[src/rtl/pwm_pkg.sv]
// Shared definitions for PWM-side controllers: default duty width, ramp FSM
// states and the saturating step used to slew a duty word toward a target.
package pwm_pkg;

  localparam int unsigned DefaultDutyWidth = 8;

  typedef enum logic [0:0] {
    StIdle,
    StRamp
  } ramp_state_e;

  // Move cur toward tgt by at most step. Works on signed ints so the difference
  // can be negative and the result never wraps outside the 0..tgt span.
  function automatic int step_toward(input int cur, input int tgt, input int step);
    int diff;
    diff = tgt - cur;
    if (diff > step) begin
      return cur + step;
    end
    if (diff < -step) begin
      return cur - step;
    end
    return tgt;
  endfunction

endpackage

[src/rtl/pwm_period_timer.sv]
// Free-running PWM period counter. period_tick marks the last clock of each
// 2^DUTY_WIDTH-clock period, lining up with the PWM counter restart.
module pwm_period_timer #(
  parameter int unsigned DUTY_WIDTH = 8
) (
  input  logic clk,
  input  logic rst,
  output logic period_tick
);

  logic [DUTY_WIDTH-1:0] cnt_q, cnt_d;

  // Next count: natural wrap at 2^DUTY_WIDTH-1.
  always_comb begin
    cnt_d = cnt_q + DUTY_WIDTH'(1);
  end

  // Counter register with synchronous reset.
  always_ff @(posedge clk) begin
    if (rst) begin
      cnt_q <= '0;
    end else begin
      cnt_q <= cnt_d;
    end
  end

  assign period_tick = (cnt_q == '1);

endmodule

[src/rtl/pwm_duty_ramp_ctrl.sv]
// Rate-limited duty controller: accepts targets over valid/ready and slews
// duty_out toward the effective target by at most STEP counts, updating only
// on PWM period boundaries. Dropping enable ramps the output down to 0.
module pwm_duty_ramp_ctrl
  import pwm_pkg::*;
#(
  parameter int unsigned DUTY_WIDTH       = DefaultDutyWidth,
  parameter int unsigned STEP             = 4,
  parameter int unsigned PERIODS_PER_STEP = 2
) (
  input  logic                  clk,
  input  logic                  rst,
  input  logic                  enable,
  input  logic [DUTY_WIDTH-1:0] tgt_duty,
  input  logic                  tgt_valid,
  output logic                  tgt_ready,
  output logic [DUTY_WIDTH-1:0] duty_out,
  output logic                  period_tick,
  output logic                  busy,
  output logic                  done
);

  localparam int unsigned DivWidth = (PERIODS_PER_STEP > 1) ? $clog2(PERIODS_PER_STEP) : 1;
  localparam logic [DivWidth-1:0] DivLast = DivWidth'(PERIODS_PER_STEP - 1);

  ramp_state_e           state_q, state_d;
  logic [DivWidth-1:0]   step_div_q, step_div_d;
  logic [DUTY_WIDTH-1:0] target_q, target_d;
  logic [DUTY_WIDTH-1:0] duty_q, duty_d;
  logic                  busy_q, busy_d;
  logic                  done_q, done_d;
  logic [DUTY_WIDTH-1:0] eff;
  logic [DUTY_WIDTH-1:0] duty_step;

  pwm_period_timer #(
    .DUTY_WIDTH(DUTY_WIDTH)
  ) u_timer (
    .clk        (clk),
    .rst        (rst),
    .period_tick(period_tick)
  );

  assign tgt_ready = enable & ~rst;
  assign eff       = enable ? target_q : '0;
  assign duty_step = DUTY_WIDTH'(step_toward(int'(duty_q), int'(eff), int'(STEP)));

  // Target capture, ramp FSM next-state and duty update.
  always_comb begin
    target_d   = target_q;
    state_d    = state_q;
    step_div_d = step_div_q;
    duty_d     = duty_q;
    done_d     = 1'b0;

    if (tgt_valid && tgt_ready) begin
      target_d = tgt_duty;
    end

    unique case (state_q)
      StIdle: begin
        step_div_d = '0;
        if (eff != duty_q) begin
          state_d = StRamp;
        end
      end
      StRamp: begin
        if (eff == duty_q) begin
          // Retargeted onto the current output: finish without touching duty.
          state_d    = StIdle;
          step_div_d = '0;
          done_d     = 1'b1;
        end else if (period_tick) begin
          if (step_div_q == DivLast) begin
            step_div_d = '0;
            duty_d     = duty_step;
            if (duty_step == eff) begin
              state_d = StIdle;
              done_d  = 1'b1;
            end
          end else begin
            step_div_d = step_div_q + DivWidth'(1);
          end
        end
      end
      default: state_d = StIdle;
    endcase

    busy_d = (state_d == StRamp);
  end

  // State registers with synchronous reset; reset drops duty straight to 0.
  always_ff @(posedge clk) begin
    if (rst) begin
      state_q    <= StIdle;
      step_div_q <= '0;
      target_q   <= '0;
      duty_q     <= '0;
      busy_q     <= 1'b0;
      done_q     <= 1'b0;
    end else begin
      state_q    <= state_d;
      step_div_q <= step_div_d;
      target_q   <= target_d;
      duty_q     <= duty_d;
      busy_q     <= busy_d;
      done_q     <= done_d;
    end
  end

  assign duty_out = duty_q;
  assign busy     = busy_q;
  assign done     = done_q;

endmodule

[config.mk]
export PLATFORM = asap7
export DESIGN_NAME = pwm_duty_ramp_ctrl
export DESIGN_NICKNAME = d
export VERILOG_FILES = /design/src/rtl/pwm_pkg.sv /design/src/rtl/pwm_period_timer.sv /design/src/rtl/pwm_duty_ramp_ctrl.sv
export SDC_FILE = /design/constraint.sdc
export NUM_CORES = 1
export LEC_CHECK = 0
export ABC_AREA = 1
export BUFFER_PORTS_ARGS = -buffer_cell BUFx3_ASAP7_75t_R
export CORE_ASPECT_RATIO = 0.6
export CORE_UTILIZATION = 50
export CORNER = BC
export DETAILED_ROUTE_END_ITERATION = 6
export HOLD_SLACK_MARGIN = 12.0
export PLACE_DENSITY = 0.71
export RECOVER_POWER = 50
export SETUP_SLACK_MARGIN = 20.0
export SLEW_MARGIN = 20
export SYNTH_ARGS = -nofsm -noshare
export SYNTH_HDL_FRONTEND = slang
export SYNTH_SLANG_ARGS = --single-unit
[constraint.sdc]
# times in ps, capacitances in fF
create_clock -name clk -period 300 [get_ports clk]
set_input_delay 60 -clock clk [delete_from_list [all_inputs] [get_ports clk]]
set_output_delay 60 -clock clk [all_outputs]
set_load 2 [all_outputs]
After elaboration in Yosys (flattened, before gate mapping)
Cells that the tools add are included.
Operators by class
  add/sub/neg operators: 5
  $lt $le $gt $ge: 2
  equality and inequality tests: 5
  muxes and demuxes: 22
  bitwise logic cells: 4
  reductions and logical operators: 3
Operator list (count)
  $mux 8: 5
  $eq 8x8->1: 2
  $mux 1: 15
  $gt 9x4->1 const B: 1
  $lt 9x3->1 const B: 1
  $sub 8x8->9: 1
  $add 8x1->8 const B: 1
  $add 8x3->8 const B: 1
  $eq 8x8->1 const B: 1
  $ne 8x8->1: 1
  $sub 8x3->8 const B: 1
  $pmux 1 s2: 2
  $reduce_and 4->1: 1
  $ne 3x2->1 const B: 1
  $not 1->1: 3
  $reduce_or 2->1: 1
  $add 1x1->1 const B: 1
  $and 1x1->1: 1
  $logic_and 1x1->1: 1
Word-level totals
  flip-flop bits (word level): 27
  input port bits: 12
  output and inout bits: 12
  word-level logic and storage cells: 47

Depth between registers and ports, before layout
Gate-level depths: netlist (run 1).
  depth in word-level cells: 13
  gate-level depth with buffers: 15
  gate-level depth less buffers: 13

By module
A second synthesis (run 1) with hierarchy kept.
Unflattened totals
  cells, all modules: 290
  area, all modules: 34.496 um^2
Modules (own cells, without submodules)
  pwm_duty_ramp_ctrl: times used 1, cells each 250, area each 29.116 um^2, sequential area each 5.540 um^2
  pwm_period_timer: times used 1, cells each 40, area each 5.380 um^2, sequential area each 2.333 um^2

Worst setup path before layout (run 1)
Ideal clock, no wire load.
  path kind: input -> register
  start: input port enable
  end: register done_q (netlist: done)
  library setup time: 15.0 ps
  arrival: 273.1 ps
  data required time: 285.0 ps
  setup slack: 11.8 ps
  stages: 14
  buffers on the path: 2
  cells stage by stage: BUFx12f > INVx8 > BUFx12f > OAI21x1 > NAND2x1 > NOR2x1 > AOI21x1 > OAI21x1 > XOR2x2 > NAND2x1 > OAI21x1 > NAND2x2 > NOR2x2 > OA21x2
Between the ends
  cells in the longest elaborated chain, start to end: 12
  elaborated cells between the ends (all ways): 17
  classes of those cells: add/sub (1); order compare (2); eq/ne (2); mux (12)
RTL lines
  from (decl): line pwm_duty_ramp_ctrl.sv:13  | input logic enable,
  $mux 8 *: line pwm_duty_ramp_ctrl.sv:44  | assign eff = enable ? target_q : '0;
  $sub 8x8->9: line pwm_pkg.sv:16  | diff = tgt - cur;
  $gt 9x4->1 or $lt 9x3->1 (tied branches): line pwm_pkg.sv:17, pwm_pkg.sv:20
  $mux 8 or $mux 1 (tied branches): line pwm_pkg.sv:17, pwm_pkg.sv:20
  $mux 8 or $mux 1 (tied branches): line pwm_pkg.sv:20  | if (diff < -step) begin
  $mux 8: line pwm_pkg.sv:23  | return tgt;
  $mux 8: line pwm_pkg.sv:20
  $eq 8x8->1: line pwm_duty_ramp_ctrl.sv:76  | if (duty_step == eff) begin
  $mux 1: line pwm_duty_ramp_ctrl.sv:76
  $mux 1: line pwm_duty_ramp_ctrl.sv:73  | if (step_div_q == DivLast) begin
  $mux 1: line pwm_duty_ramp_ctrl.sv:72  | end else if (period_tick) begin
  $mux 1 *: line pwm_duty_ramp_ctrl.sv:67  | if (eff == duty_q) begin
  to (signal assigned): line pwm_duty_ramp_ctrl.sv:106  | done_q <= done_d;
  to (decl): line pwm_duty_ramp_ctrl.sv:31  | logic done_q, done_d;
Mark *: on every way between the ends. The rest lies on a longest branch, timed or not. The select of a mux whose other input is x is not followed.
A chain may end at the register's enable or synchronous reset.

Worst setup path after layout (run 1)
  start: register u_timer.cnt_q[0]
  end: register duty_q[1] (netlist: duty_out[1])
Between the ends
  cells in the longest elaborated chain, start to end: 2
RTL lines
  from (decl): line pwm_period_timer.sv:11  | logic [DUTY_WIDTH-1:0] cnt_q, cnt_d;
  from (signal assigned): line pwm_period_timer.sv:23  | cnt_q <= cnt_d;
  $eq 8x8->1: line pwm_period_timer.sv:27  | assign period_tick = (cnt_q == '1);
  $reduce_and 4->1 (no source line)
  to (signal assigned): line pwm_duty_ramp_ctrl.sv:104  | duty_q <= duty_d;
  to (decl): line pwm_duty_ramp_ctrl.sv:29  | logic [DUTY_WIDTH-1:0] duty_q, duty_d;
No other way between the ends.

==> results of run 1 <==
[area by class of cell]
cell class / instances / area [sq um] / area share [%]
clock buffers: 4 / 0.744 / 1.92
inverters: 48 / 2.30 / 5.96
multi-input cells: 212 / 22.7 / 58.7
flip-flops and latches: 27 / 7.89 / 20.4
well taps: 46 / 1.34 / 3.47
repair buffers: 43 / 3.67 / 9.50
[logic make-up (layout without fill, tap and decap cells)]
family	Yosys count	in the layout
buffers and inverters	60	95
AO/OA/AOI/OAI	78	78
AND/OR/NAND/NOR	115	115
adder cells (fa/ha/maj)	1	1
XOR/XNOR	18	18
flip-flops	27	27
[worst max-delay path by stage]
| stage | slack, ps | cells after the start | start | endpoint |
|---|---|---|---|---|
| finish | 28 | 12 | u_timer.cnt_q[0]$_SDFF_PP0_ | duty_out[1]$_SDFFE_PP0P_ |
| global route | 19 | 12 | u_timer.cnt_q[0]$_SDFF_PP0_ | duty_out[1]$_SDFFE_PP0P_ |
| CTS | 30 | 12 | u_timer.cnt_q[0]$_SDFF_PP0_ | duty_out[1]$_SDFFE_PP0P_ |
| detailed placement | 1 | 14 | enable | duty_out[4]$_SDFFE_PP0P_ |
| global placement | 3 | 14 | enable | duty_out[4]$_SDFFE_PP0P_ |
| floorplan | 12 | 14 | enable | done$_SDFF_PP0_ |
[layer usage]
metal	track usage (%)	up-vias
M6	0	0
M4	2.17	16
M5	1.42	0
M1	-	1015
M3	12.9	101
M2	20.9	1264
M7	0	-
[worst max-delay path: cells and delay by family, from the launching register on]
| family | cells | cell delay, ps |
|---|---|---|
| AO/OA/AOI/OAI | 2 | 28 |
| flip-flops | 1 | 46 |
| buffers and inverters | 2 | 35 |
| AND/OR/NAND/NOR | 8 | 148 |
[sequential cells by signal, indices dropped and copies added (netlist names)]
name and flops:
duty_out 8, target_q 8, u_timer.cnt_q 8, busy 1, done 1, step_div_q 1
[repair_timing]
action / 4_1_cts / 5_1_grt
gates resized for setup: 0 / 1
setup buffers: 0 / 0
endpoints found under the setup margin: 0 / 3
[synth_stat cells, types with 2 or more instances]
| library cell | count |
|---|---|
| NOR2x1 | 39 |
| NOR2x2 | 2 |
| INVx2 | 2 |
| AND3x1 | 20 |
| DFFHQNx1 | 27 |
| OAI21x1 | 22 |
| NAND3x1 | 9 |
| AO21x1 | 18 |
| AOI21x1 | 30 |
| BUFx2 | 6 |
| INVx1 | 43 |
| BUFx3 | 2 |
| OA21x2 | 8 |
| BUFx12f | 2 |
| AND2x2 | 5 |
| NAND2x1 | 35 |
| NAND2x2 | 2 |
| XOR2x2 | 14 |
| XNOR2x2 | 3 |
[through the flow]
step	hold slack, ps	util (%)	setup WS, ps	cell area [sq um]	std cells
finish	26.3	58.5	28.3	38.7	380
global route	26.2	58.5	19.4	38.7	380
CTS	26.7	58.6	30.1	38.7	380
detailed placement	42.9	57.5	1.33	38.0	376
global placement	41.5	57.5	3.38	38.0	376
floorplan	40.9	-	12.2	34.4	299
[where the power goes]
| part | switching (W) | internal, W |
|---|---|---|
| clock | 0.0000472 | 0.0000685 |
| combinational | 0.0000727 | 0.0000467 |
| sequential | 0.00000331 | 0.000140 |
==> results by group, run 1 <==
Outcome
  • Status: finished, final reports clean

Min path
  • Hold Path Class: input pin to flop
  • WHS Endpoint: target_q[5]$_SDFFE_PP0P_
  • Hold Startpoint: tgt_duty[5]
  • Min-Delay Path Depth: 2

Worst setup path
  • Flop2flop setup slack: 28 ps
  • Crit path largest cell delay: 46 ps
  • Worst reg2reg path endpoint: duty_out[1]$_SDFFE_PP0P_
  • Worst-path fanout max: 11
  • CP Launch Type: flop
  • Critical path's slowest cell: DFFHQNx1
  • Worst-path cell chain: NOR2x1 -> AND3x1 -> NAND2x1 -> NOR2x1 -> AND3x1 -> AND2x2 -> INVx1 -> OR3x1 -> BUFx3 -> AOI21x1 -> NAND2x1 -> AOI21x1
  • CP arrival: 304 ps
  • CP Data Required Time: 332 ps
  • CP endpoint kind: flop
  • R2R depth: 12
  • R2R Path Start: u_timer.cnt_q[0]$_SDFF_PP0_
  • Critical path class: flop to flop

CTS
  • Clock slew at the register clock pins of the worst setup and hold paths: 24 ps
  • Clk Latency, worst-skew pair: 43 ps
  • H-tree depth: 1
  • Clk sinks: 27
  • Inserted Clock Buffers: 3
  • Root buffer cell: BUFx4
  • CTS Buffer Depth: 2
  • Post-CTS Hold Fix Bufs: 0
  • CTS tree: built

Cells and area
  • ANT cells: 0
  • Nets: 347
  • Area Growth Syn to Fin: 12.6%
  • Commonest cells after routing, fill and taps aside: INVx1, NOR2x1, BUFx3
  • Share of cells above drive strength 1: between 20% and 30%
  • Commonest non-fill, non-tap cell in the layout: INVx1
  • Fillcell total: approximately 350

Placement
  • HPWL after DPL: 544 um
  • Buffers on Ports: 23
  • RD Place Congestion: about 0.52

GRT
  • Number of global-route vias before repair: 2234
  • First-pass GRT wire length: between 1 and 1.5 mm
  • GRT Overall Usage: 7.69%
  • Global route overflow: 0
  • Largest net degree at the start of global routing: 17

Routing
  • Routed Antenna Nets: 0
  • First-pass DRT Iterations: 3
  • DR iter-0 viols: 26
  • Wire per inst: 1.68 um
  • Top layer reached by signal wires: M5
  • Via count: around 2400
  • M3 Routed Length: 254 um
  • Via/cell ratio: approximately 6.3
  • WL final: roughly 640 um
  • Residual DRC: 0
  • DRT M2 WL: about 320 um
  • Routed wl M4: 55 um

Yosys
  • Largest family of logic cells by synthesized area: simple AND/OR/NAND/NOR gates
  • Post-synth cell types: 29
  • XOR/XNOR Fraction of Synth Area: 8.45%
  • Mapped Avg Cell Area: 0.115 sq um
  • Yosys reg bits: 27
  • Post-Syn Instances: 299
  • Post-synthesis sequential area ratio: about 23%
  • Simple-Gate Fraction of Synth Area: 32.7%
  • Adder-cell share of the synthesized area: 0.382%
  • Yosys top cell area share: 22.9%
  • Cell taking the most area after synthesis: DFFHQNx1
  • Synth top area cells: DFFHQNx1, AOI21x1, NOR2x1, NAND2x1, OAI21x1
  • Syn_nets: about 310
  • Asr flop ratio synth: 0%
  • Yosys warning count: 1
  • Ys flop type: DFFHQNx1
  • Synthesized area: between 30 and 40 sq um
  • Compound-Gate Fraction of Synth Area: 24.6%

Power and ir drop
  • Power Total: 0.000378 W
  • Maximum VDD drop: 0.00404 V
  • Cell leakage power: 27.0 nW
  • Power Density: between 9000 and 10000 nW/um^2

STA
  • Final TNS setup: 0 ps
  • Final worst path period share: 90.6%
  • FMAX: 3680 MHz
  • Fin. max-slew vios: 0
  • Slew @ Worst Pin: 52.7 ps
  • Max Clock Skew: 3.85 ps
  • Setup violations, final: 0
  • RSZ-0062 raised after global routing: false
  • Min Tclk post-route: 272 ps
  • Slew headroom: a little over four fifths
  • Final Hold Viols: 0

Floorplanning
  • Core area: about 66 sq um
  • IO Pins: 24
  • Full die area: 107 sq um
  • Die Wd: between 10 and 15 um
  • Starting density of the core: 52.0%
  • Die Span Y: 8.42 um
  • Row count: 23

Flow run
  • Number of max-cap violations: 0
(Power assumes the default switching activity.)
==> inputs of run 2 (changes only) <==
Settings changed: ABC_AREA 1 to 0, CORE_UTILIZATION 50 to 43, PLACE_DENSITY 0.71 to default.
==> run 2 against run 1 <==
Net effect: register-to-register slack got worse by 11 ps; final area rose by 21%; flip-flop and latch count did not move; worst hold slack improved by 7.1 ps; power fell by 3.0%; core utilization fell by 3.3 points; combinational power rose by 22%; die area rose by 22%; non-clock buffer count rose by 54; via count rose by 37%; clock-buffer cell count fell by 1; critical endpoint is now done$_SDFF_PP0_.
==> results by group, run 2 <==
CTS
  • CTS Buffer Depth: 2 (unchanged)
  • Clk Latency, worst-skew pair: 43 ps (about the same)
  • Clk sinks: 27 (unchanged)
  • Post-CTS Hold Fix Bufs: 0 (unchanged)
  • Clock slew at the register clock pins of the worst setup and hold paths: 24 ps (about the same)
  • CTS tree: built
  • Inserted Clock Buffers: 3 (unchanged)
  • Root buffer cell: BUFx4
  • H-tree depth: 1 (unchanged)

Routing
  • WL final: 875 um (+37%)
  • First-pass DRT Iterations: 4 (+1)
  • Via/cell ratio: 7.75 (+23%)
  • Routed wl M4: 90 um (+64%)
  • Routed Antenna Nets: 0 (unchanged)
  • M3 Routed Length: 374 um (+47%)
  • Via count: 3294 (+37%)
  • DRT M2 WL: 406 um (+28%)
  • DR iter-0 viols: 76 (+190%)
  • Wire per inst: 2.06 um (+22%)
  • Residual DRC: 0 (unchanged)

Power and ir drop
  • Clock share of power: 20.8% (-9.8 points)
  • Sw frac: 33.1% (+0.55 points)
  • Sequential power share: 39.6% (+1.7 points)
  • Internal power: 0.000245 W (-3.8%)
  • Power Total: 0.000367 W (-3.0%)
  • Maximum VDD drop: 0.00266 V (-34%)
  • Switching power: 0.000122 W (-1.4%)
  • Cell leakage power: 35.5 nW (+32%)
  • Power Density: 7850 nW/um^2 (-20%)
  • Comb pwr share: 39.6% (+8.0 points)

Worst setup path
  • Critical path's slowest cell: DFFHQNx1
  • Bufs and invs on worst path: 2 (unchanged)
  • Cell family with most CP delay: simple AND/OR/NAND/NOR gates
  • CP Data Required Time: 331 ps (about the same)
  • CP Launch Type: flop
  • Worst-path cell chain: INVx4 -> AO211x2 -> AO221x2 -> AO221x1 -> AND5x1 -> AND5x2 -> NOR2x2 -> BUFx6f -> OR3x1 -> AOI211x1
  • CP arrival: 313 ps (+10 ps)
  • Critical path class: flop to flop
  • CP endpoint kind: flop
  • Flop2flop setup slack: 18 ps (-11 ps)
  • Crit path largest cell delay: 48 ps (+2 ps)
  • Worst-path fanout max: 8 (-3)

Cells and area
  • Nets: 386 (+11%)
  • Share of cells above drive strength 1: 56.0% (+29 points)
  • Area Growth Syn to Fin: 23.9%
  • ANT cells: 0 (unchanged)
  • Commonest cells after routing, fill and taps aside: BUFx3, DFFHQNx1, AND2x2
  • Commonest non-fill, non-tap cell in the layout: BUFx3

Yosys
  • Post-synth cell types: 48 (+66%)
  • Yosys reg bits: 27 (unchanged)
  • Mapped Avg Cell Area: 0.130 sq um (+13%)
  • Yosys top cell area share: 20.9% (-2.0 points)
  • Post-Syn Instances: 290 (-3.0%)
  • Cell taking the most area after synthesis: DFFHQNx1
  • Post-synth top cells: DFFHQNx1, AND2x2, OA211x2
  • Ys flop type: DFFHQNx1
  • Post-synthesis sequential area ratio: 20.9% (-2.0 points)
  • Asr flop ratio synth: 0% (unchanged)
  • Synthesized area: 37.7 sq um (+9.8%)
  • Yosys warning count: 1 (unchanged)
  • Synth top area cells: DFFHQNx1, OA211x2, AND2x2, XNOR2x2, NAND2x1
  • Syn_nets: 302 (-2.9%)
  • Most frequent cell after synthesis: DFFHQNx1

STA
  • Setup violations, final: 0 (unchanged)
  • Max Clock Skew: 3.02 ps (-0.824 ps)
  • Final TNS setup: 0 ps (unchanged)
  • Final worst path period share: 94.1% (+3.6 points)
  • FMAX: 3540 MHz (-3.8%)
  • Final Hold Viols: 0 (unchanged)
  • Slew headroom: 67.6% (-16 points)
  • Fin. max-slew vios: 0 (unchanged)
  • Slew @ Worst Pin: 104 ps (+50.9 ps)
  • RSZ-0062 raised after global routing: true
  • Min Tclk post-route: 282 ps (+10.7 ps)

GRT
  • Global route overflow: 0 (unchanged)
  • Gr busiest metal: M2
  • GRT Overall Usage: 8.22% (+0.53 points)
  • First-pass GRT wire length: 1.39 mm (+32%)
  • M2 Resource Use GR: 22.9% (+2.0 points)
  • GR Util M4: 2.49% (+0.32 points)
  • Global Route M3 Usage: 14.1% (+1.2 points)
  • Largest net degree at the start of global routing: 22 (+5)
  • Number of global-route vias before repair: 2774 (+24%)

Floorplanning
  • Die Wd: 14.1 um (+11%)
  • Die Span Y: 9.25 um (+9.9%)
  • Full die area: 130 sq um (+22%)
  • Starting density of the core: 44.6% (-7.4 points)
  • Row count: 26 (+13%)
  • Core area: 84.5 sq um (+28%)
  • IO Pins: 24 (unchanged)

Placement
  • HPWL after DPL: 700 um (+29%)
  • RD Place Congestion: 0.563 (+7.5%)
  • Buffers on Ports: 23 (unchanged)

Outcome
  • Status: finished, final reports clean

Min path
  • Hold Path Class: input pin to flop

Flow run
  • Number of max-cap violations: 0 (unchanged)
-- run 2: changes by cell type in the layout (fill, tap and decap cells not counted), moves of 11 or more --
cell	change
BUFx3	+39
OAI21x1	-16
OR3x1	+11
NOR2x1	-34
INVx1	-27
AND2x2	+15
OA211x2	+18
NAND2x1	-19
BUFx6f	+11
AOI21x1	-21
-- run 2: worst paths after layout --
check                                              start                        to  cells after the start
worst max-delay path            target_q[1]$_SDFFE_PP0P_           done$_SDFF_PP0_                     10
worst min-delay path                         tgt_duty[3]  target_q[3]$_SDFFE_PP0P_                      2
worst max register to register  target_q[1]$_SDFFE_PP0P_           done$_SDFF_PP0_                     10
worst min register to register           busy$_SDFF_PP0_           done$_SDFF_PP0_                      1
-- run 2: timing repair --
action,4_1_cts,5_1_grt
gates cloned,0,0
resized for setup,8,4
setup endpoints to repair,10,10
pin swaps,7,23
setup buffers,9,11
-- run 2: worst reg2reg max path, stage by stage (launching register included) --
cell,delay [ps]
DFFHQNx1,48
INVx4,9
AO211x2,30
AO221x2,30
AO221x1,22
AND5x1,29
AND5x2,33
NOR2x2,18
BUFx6f,19
OR3x1,21
AOI211x1,11
-- run 2: metrics by stage --
| step | area, sq um | hold WS [ps] | util, % | setup slack [ps] | cells |
|---|---|---|---|---|---|
| final | 46.7 | 33.4 | 55.3 | 17.6 | 425 |
| after global routing | 46.7 | 32.6 | 55.3 | 11.5 | 425 |
| after CTS | 45.8 | 31.8 | 54.2 | 20.5 | 414 |
| after detailed placement | 44.4 | 43.3 | 52.6 | -14.1 | 401 |
| after global placement | 44.4 | 43.4 | 52.6 | -14.5 | 401 |
| after floorplan | 38.0 | 41.3 | - | 20.2 | 290 |
-- run 2: layer usage --
metal  vias up  share of wire (%)
M1        1256                  -
M2        1817                 46
M3         208                 43
M4          13                 10
M5           0               0.46
M6           0                  0
M7           -                  0
-- run 2: power by group through the flow --
stage	Clock (W)	Combinational (W)	Sequential [W]
after global routing	0.0000804	0.000150	0.000146
after detailed placement	0	0.000129	0.000152
after global placement	0	0.000129	0.000152
after CTS	0.0000776	0.000139	0.000146
final	0.0000763	0.000145	0.000146
after floorplan	0	0.0000981	0.000152
-- run 2: logic make-up (layout without fill, tap and decap cells) --
family	after synthesis	in the layout	synth area share, %
AO/OA/AOI/OAI	86	86	30.2
XOR/XNOR	14	14	5.96
adder cells (fa/ha/maj)	2	2	0.696
buffers and inverters	41	124	8.97
flip-flops	27	27	20.9
AND/OR/NAND/NOR	120	120	33.3
-- run 2: cell type report --
| type | instances | area, sq um |
|---|---|---|
| fillers | 430 | 37.8 |
| repair buffers | 97 | 8.98 |
| multi-input cells | 222 | 26.7 |
| inverters | 23 | 1.21 |
| clock inverters | 1 | 0.117 |
| well taps | 52 | 1.52 |
| flip-flops and latches | 27 | 7.95 |
| clock buffers | 3 | 0.306 |
